### src/rtl/if_pkg.sv
// Shared definitions for the instruction-fetch front end: default widths,
// reset PC, PC increment and the packed {pc, inst} fetch entry.
package if_pkg;

   localparam int ADDR_W_DEF  = 32;
   localparam int INST_W_DEF  = 32;
   localparam int PC_STEP_DEF = 4;

   localparam logic [ADDR_W_DEF-1:0] RESET_PC_DEF = '0;

   // One queued fetch result; pc already carries the +PC_STEP convention.
   typedef struct packed {
      logic [ADDR_W_DEF-1:0] pc;
      logic [INST_W_DEF-1:0] inst;
   } fetch_entry_t;

endpackage

### src/rtl/sync_fifo_flush.sv
// Circular-buffer FIFO with push, pop, synchronous flush and an occupancy
// count. The head word is driven only from stored state (no path from pop_i)
// and reads zero while the FIFO is empty.
module sync_fifo_flush #(
   parameter int WIDTH = 64,
   parameter int DEPTH = 4
) (
   input  logic                       clk,
   input  logic                       rst_n,
   input  logic                       flush_i,
   input  logic                       push_i,
   input  logic [WIDTH-1:0]           push_data_i,
   input  logic                       pop_i,
   output logic [WIDTH-1:0]           head_o,
   output logic                       valid_o,
   output logic [$clog2(DEPTH+1)-1:0] count_o
);

   localparam int                PTR_W  = $clog2(DEPTH);
   localparam int                CNT_W  = $clog2(DEPTH+1);
   localparam logic [PTR_W-1:0]  LAST_P = PTR_W'(DEPTH - 1);
   localparam logic [CNT_W-1:0]  FULL_C = CNT_W'(DEPTH);

   logic [WIDTH-1:0] mem_q [DEPTH];
   logic [PTR_W-1:0] rd_ptr_q, rd_ptr_d;
   logic [PTR_W-1:0] wr_ptr_q, wr_ptr_d;
   logic [CNT_W-1:0] count_q, count_d;
   logic             do_push;
   logic             do_pop;

   // Pointers wrap at DEPTH, which need not be a power of two.
   function automatic logic [PTR_W-1:0] next_ptr(input logic [PTR_W-1:0] p);
      return (p == LAST_P) ? '0 : p + PTR_W'(1);
   endfunction

   // Qualify push/pop and compute next pointers and count; flush wins over both.
   always_comb begin
      // NOTE: every combinational output gets a default first so no path can infer a latch.
      do_push  = push_i && !flush_i;
      do_pop   = pop_i && (count_q != '0) && !flush_i;
      rd_ptr_d = rd_ptr_q;
      wr_ptr_d = wr_ptr_q;
      count_d  = count_q;
      if (flush_i) begin
         rd_ptr_d = '0;
         wr_ptr_d = '0;
         count_d  = '0;
      end else begin
         if (do_push) wr_ptr_d = next_ptr(wr_ptr_q);
         if (do_pop)  rd_ptr_d = next_ptr(rd_ptr_q);
         case ({do_push, do_pop})
            2'b10:   count_d = count_q + CNT_W'(1);
            2'b01:   count_d = count_q - CNT_W'(1);
            default: count_d = count_q;
         endcase
      end
   end

   // Control state register.
   always_ff @(posedge clk or negedge rst_n) begin
      // NOTE: sequential state uses non-blocking assignments so every flop samples pre-edge values.
      if (!rst_n) begin
         rd_ptr_q <= '0;
         wr_ptr_q <= '0;
         count_q  <= '0;
      end else begin
         rd_ptr_q <= rd_ptr_d;
         wr_ptr_q <= wr_ptr_d;
         count_q  <= count_d;
      end
   end

   // Storage write.
   always_ff @(posedge clk) begin
      // NOTE: storage is deliberately not reset; the count gates visibility of stale words.
      if (do_push) mem_q[wr_ptr_q] <= push_data_i;
   end

   assign valid_o = (count_q != '0);
   assign head_o  = valid_o ? mem_q[rd_ptr_q] : '0;
   assign count_o = count_q;

   // The producer's credit scheme must never push into a full queue.
   a_no_overflow : assert property (@(posedge clk) disable iff (!rst_n)
      !(do_push && (count_q == FULL_C) && !do_pop));

endmodule

### src/rtl/if_prefetch_queue.sv
// Instruction-fetch front end: owns the fetch PC, issues one-cycle-latency
// instruction-memory reads under a credit rule, and queues returned
// {pc+PC_STEP, inst} pairs for ID behind a valid/ready handshake.
// A taken branch flushes the queue and drops the in-flight response.
module if_prefetch_queue
   import if_pkg::*;
#(
   parameter int                ADDR_W   = ADDR_W_DEF,
   parameter int                INST_W   = INST_W_DEF,
   parameter int                DEPTH    = 4,
   parameter int                PC_STEP  = PC_STEP_DEF,
   parameter logic [ADDR_W-1:0] RESET_PC = ADDR_W'(RESET_PC_DEF)
) (
   input  logic                       clk,
   input  logic                       rst,
   input  logic                       branch_taken,
   input  logic [ADDR_W-1:0]          branch_addr,
   output logic                       imem_req,
   output logic [ADDR_W-1:0]          imem_addr,
   input  logic [INST_W-1:0]          imem_rdata,
   output logic                       out_valid,
   input  logic                       out_ready,
   output logic [ADDR_W-1:0]          out_pc,
   output logic [INST_W-1:0]          out_inst,
   output logic [$clog2(DEPTH+1)-1:0] occupancy
);

   localparam int                CNT_W   = $clog2(DEPTH+1);
   localparam int                ENTRY_W = ADDR_W + INST_W;
   localparam logic [CNT_W:0]    DEPTH_C = (CNT_W+1)'(DEPTH);
   localparam logic [ADDR_W-1:0] STEP_C  = ADDR_W'(PC_STEP);

   logic [ADDR_W-1:0]  fetch_pc_q, fetch_pc_d;
   logic               inflight_q, inflight_d;
   logic [ADDR_W-1:0]  inflight_pc_q, inflight_pc_d;
   logic [CNT_W:0]     used;
   logic               issue;
   logic               push;
   logic [ENTRY_W-1:0] push_data;
   logic [ENTRY_W-1:0] fifo_head;
   logic [CNT_W-1:0]   fifo_count;

   // Credit check: queued plus in-flight entries must leave room; a same-cycle
   // pop earns no credit. Reset is folded in so no request escapes during reset.
   always_comb begin
      used  = (CNT_W+1)'(fifo_count) + (CNT_W+1)'(inflight_q);
      issue = rst && (used < DEPTH_C) && !branch_taken;
   end

   // Next fetch PC and in-flight tracking; a branch overrides everything.
   always_comb begin
      fetch_pc_d    = fetch_pc_q;
      inflight_d    = issue;
      inflight_pc_d = inflight_pc_q;
      if (branch_taken) begin
         fetch_pc_d = branch_addr;
         inflight_d = 1'b0;
      end else if (issue) begin
         fetch_pc_d    = fetch_pc_q + STEP_C;
         inflight_pc_d = fetch_pc_q;
      end
   end

   // Fetch PC and in-flight state register.
   always_ff @(posedge clk or negedge rst) begin
      if (!rst) begin
         fetch_pc_q    <= RESET_PC;
         inflight_q    <= 1'b0;
         inflight_pc_q <= '0;
      end else begin
         fetch_pc_q    <= fetch_pc_d;
         inflight_q    <= inflight_d;
         inflight_pc_q <= inflight_pc_d;
      end
   end

   // A response is kept only if its request is still live (no redirect this cycle).
   assign push      = inflight_q && !branch_taken;
   assign push_data = {inflight_pc_q + STEP_C, imem_rdata};

   sync_fifo_flush #(
      .WIDTH (ENTRY_W),
      .DEPTH (DEPTH)
   ) u_queue (
      .clk         (clk),
      .rst_n       (rst),
      .flush_i     (branch_taken),
      .push_i      (push),
      .push_data_i (push_data),
      .pop_i       (out_ready),
      .head_o      (fifo_head),
      .valid_o     (out_valid),
      .count_o     (fifo_count)
   );

   assign imem_req  = issue;
   assign imem_addr = fetch_pc_q;
   assign out_pc    = fifo_head[ENTRY_W-1 -: ADDR_W];
   assign out_inst  = fifo_head[INST_W-1:0];
   assign occupancy = fifo_count;

endmodule

### config.mk
export PLATFORM = ihp-sg13g2
export DESIGN_NAME = if_prefetch_queue
export DESIGN_NICKNAME = d
export VERILOG_FILES = /design/src/rtl/if_pkg.sv /design/src/rtl/sync_fifo_flush.sv /design/src/rtl/if_prefetch_queue.sv
export SDC_FILE = /design/constraint.sdc
export NUM_CORES = 1
export LEC_CHECK = 0
export ABC_AREA = 0
export ABC_CLOCK_PERIOD_IN_PS = 2100
export BUFFER_PORTS_ARGS = -buffer_cell sg13g2_buf_2
export CAP_MARGIN = 20
export CORE_ASPECT_RATIO = 1.25
export CORE_UTILIZATION = 45
export CTS_CLUSTER_SIZE = 6
export DETAILED_ROUTE_END_ITERATION = 10
export GPL_ROUTABILITY_DRIVEN = 0
export PLACE_DENSITY = 0.67
export SLEW_MARGIN = 30
export SYNTH_ARGS = -nofsm -noshare
export SYNTH_HDL_FRONTEND = slang
export SYNTH_SLANG_ARGS = --single-unit
### constraint.sdc
create_clock -name clk -period 2.1 [get_ports clk]
set_clock_uncertainty 0.15 [all_clocks]
set_input_delay 0.42 -clock clk [delete_from_list [all_inputs] [get_ports clk]]
set_output_delay 0.42 -clock clk [all_outputs]
set_load 0.02 [all_outputs]
==> results.py <==
metrics = {
    "floorplan": {
        "pin_count": 169,
        "core.rowCount": 73,
        "dieWidth_microns": 257,
        "core-area_sq_um": 61200,
        "n_tap_cell": 0,
        "floorplan.die_area_sq_um": 80600,
        "die_y_microns": 313,
        "initial_core_util": 0.455,
    },
    "critical_path": {
        "end_kind": "output pin",
        "setup.worst_path.start": "u_queue.rd_ptr_q[0]$_DFFE_PN0P_",
        "path_cells": "buf_8 -> buf_2 -> mux4_1 -> nor2b_1 -> buf_2",
        "worstPathArrival_ns": 1.39,
        "slowest_stage": "mux4_1",
        "crit_buf_inv": 3,
        "cpPeakStageDelay_ns": 0.31,
        "worstSetupStartpointType": "flop",
        "crit_type": "flop to output pin",
        "path_common_cell": "buf_2",
        "critPathTopFamily": "buffers and inverters",
        "r2r_start": "inflight_pc_q[2]$_DFFE_PN0P_",
        "crit_required_ns": 1.53,
        "path_max_fanout": 8,
    },
    "timing": {
        "drv_fanout": 0,
        "max_slew_margin": 0.841,
        "worst_pin_slew_ns": 0.398,
        "hold_violations": 0,
        "setup_viol": 0,
        "fin_crit_sh": 0.931,
        "period_needed_ns": 1.96,
        "fmax_mhz": 511,
        "rsz0062_at_grt": "false",
        "maxSlewViolCount": 0,
        "setup_tns_ns": 0,
    },
    "routing": {
        "avgRoutedWirePerCell_microns": 28.1,
        "ant_nets": 0,
        "drt-metal2-wl_microns": 26900,
        "firstDrtPassIters": 4,
        "routed_wirelength_microns": 49700,
        "dr_wl_metal3_microns": 22000,
        "via_per_inst": 5.77,
        "drt_iter0_markers": 502,
        "drc": 0,
        "vias": 10200,
        "highest_layer": "Metal5",
        "wl_metal4_microns": 735,
    },
    "logic_synthesis": {
        "synthTopCellsByArea": "dfrbpq_1 (58%), mux2_1 (11%), mux4_1 (8.8%), o21ai_1 (2.9%), nand2_1 (2.7%)",
        "synth_comb_area_leader": "multiplexers",
        "synth_top_area_cell": "dfrbpq_1",
        "synth_seq_cells": 328,
        "syn_area_per_cell_sq_um": 22.6,
        "netlist_area_sq_um": 27800,
        "synth_cells": 1232,
        "muxShareOfSynthArea": 0.200,
        "synth_xor_area_frac": 0.0334,
        "synth_compound_area_frac": 0.0497,
        "yosysSeqAreaShare": 0.577,
        "synth_top_area_share": 0.577,
        "synth_warnings": 1,
        "yosysUniqueCellTypes": 30,
        "synth-simple-area-share": 0.105,
    },
    "place": {
        "numPortBuffers": 168,
        "post-dp-hpwl_microns": 38500,
        "dpl.cell_count": 1701,
    },
    "cts": {
        "clock_latency_ns": 0.33,
        "htreeDepth": 3,
        "numCtsBuffers": 64,
        "ctsHoldBuffers": 0,
        "cts_root_buf": "buf_8",
        "cts.clk_slew.worst_paths_ns": 0.02,
        "cts.sinks": 328,
        "cts_tree": "built",
        "cts.path.max_buffers": 3,
    },
    "cells_and_area": {
        "mostFrequentLayoutCells": "dfrbpq_1 (327), tiehi (256), buf_2 (202), mux2_1 (173), nand2_1 (105)",
        "drive_gt1_frac": 0.162,
        "area_growth_pct": 23.6,
        "mostFrequentLayoutCell": "dfrbpq_1",
        "antenna_cells": 0,
        "nets": 1837,
        "stdcell_count": 1769,
    },
    "global_route": {
        "grt_overflow": 0,
        "antenna_found_initial": 0,
        "grt_pass1_vias": 11100,
        "grtUsageTotal": 0.0812,
        "grt_first_pass_wirelength_microns": 77800,
        "grt_max_degree": 9,
    },
    "power_and_ir_drop": {
        "seq_power_share": 0.550,
        "p_sw_mw": 3.47,
        "power_density_nw_per_um2": 551,
        "peakVddDrop_uv": 8910,
        "sw_frac_of_total": 0.183,
        "power_frac_clock": 0.322,
        "combPwrFrac": 0.128,
        "internal_power_mw": 15.5,
        "p_leak_nw": 1910,
    },
    "run": {
        "maxCapViolCount": 0,
    },
    "hold_path": {
        "hp-start": "branch_addr[11]",
        "hp-class": "input port to flop",
    },
    "status": {
        "run_status": "complete, no violations",
    },
}
-- stage by stage --
| step | power [mW] | util | instance area (sq um) | hold WS [ns] | worst slack [ns] |
|---|---|---|---|---|---|
| after floorplan | 12.1 | - | 29700 | 0.112 | 0.493 |
| after global placement | 12.9 | 0.516 | 31600 | 0.121 | 0.229 |
| after detailed placement | 12.9 | 0.516 | 31600 | 0.126 | 0.204 |
| after CTS | 19.0 | 0.562 | 34400 | 0.0624 | 0.00531 |
| after global routing | 19.6 | 0.562 | 34400 | 0.0638 | 0.00633 |
| final | 19.0 | 0.562 | 34400 | 0.102 | 0.144 |
-- worst register-to-register path, stage by stage (launching register included) --
cell	delay, ns
dfrbpq_1	0.24
nand4_1	0.20
nor3_1	0.17
buf_1	0.19
buf_1	0.18
nand4_1	0.16
xor2_1	0.22
a21oi_1	0.11
-- layer usage --
layer | global-route usage | vias to the layer above
Metal5 | 0 | -
Metal4 | 0 | 2
Metal3 | 0.131 | 98
Metal2 | 0.199 | 4591
Metal1 | - | 5519
-- final timing paths --
path / end / slack, ns / cells past startpoint
max: out_inst[28] / 0.14 / 5
min: imem_addr[11]$_DFFE_PN0P_ / 0.10 / 3
max reg2reg: u_queue.mem_q[0][55]$_DFFE_PP_ / 0.34 / 7
min reg2reg: u_queue.mem_q[2][47]$_DFFE_PP_ / 0.13 / 2
max in group asynchronous: inflight_pc_q[12]$_DFFE_PN0P_ / 0.61 / 6
min in group asynchronous: imem_addr[29]$_DFFE_PN0P_ / 0.12 / 1
-- repair_timing --
| action | 4_1_cts | 5_1_grt |
|---|---|---|
| pin swaps | 0 | 1 |
| gates resized for setup | 1 | 8 |
| setup buffers | 0 | 2 |
| setup endpoints to repair | 41 | 24 |
-- registers in the layout, summed over array words and instances (netlist names) --
name,cells
u_queue.mem_q,256
imem_addr,32
u_queue.count_o,3
u_queue.wr_ptr_q,2
inflight_q,1
u_queue.rd_ptr_q,2
inflight_pc_q,32
-- cell usage after synthesis (all sizes together) --
master and instances:
or4 2, nor2b 67, and3 8, buf 99, mux2 173, nand3b 1
inv 8, nand2b 3, nor3 8, mux4 64, a221oi 1, dfrbpq 328
dlygate4sd1 2, a21oi 61, nand2 105, xor2 47, nand3 22, nor2 73
nand4 27, o21ai 90, and4 7, xnor2 17, and2 10, nor4 8
tiehi 1
-- cell families (layout without fill, tap and decap cells) --
group / Yosys count / in the layout
XOR/XNOR: 64 / 64
multiplexers: 237 / 237
other: 1 / 256
flip-flops: 328 / 328
AO/OA/AOI/OAI: 152 / 152
buffers and inverters: 109 / 391
AND/OR/NAND/NOR: 341 / 341
-- final cells by class --
| class | instances | area, sq um |
|---|---|---|
| Sequential cell | 328 | 16100 |
| Tie cell | 256 | 1860 |
| Fill cell | 3154 | 26800 |
| Inverter | 8 | 43.5 |
| Clock buffer | 65 | 2750 |
| Timing Repair Buffer | 317 | 2860 |
| Clock inverter | 1 | 7.26 |
| Multi-Input combinational cell | 794 | 10800 |
-- power groups by stage --
stage | clock network, mW | registers [mW] | logic, mW
global placement | 0 | 10.5 | 2.40
CTS | 6.16 | 10.4 | 2.45
finish | 6.10 | 10.4 | 2.43
floorplan | 0 | 10.3 | 1.77
detailed placement | 0 | 10.5 | 2.43
global route | 6.37 | 10.5 | 2.67
Note: power is estimated with default switching activity, not from simulation.
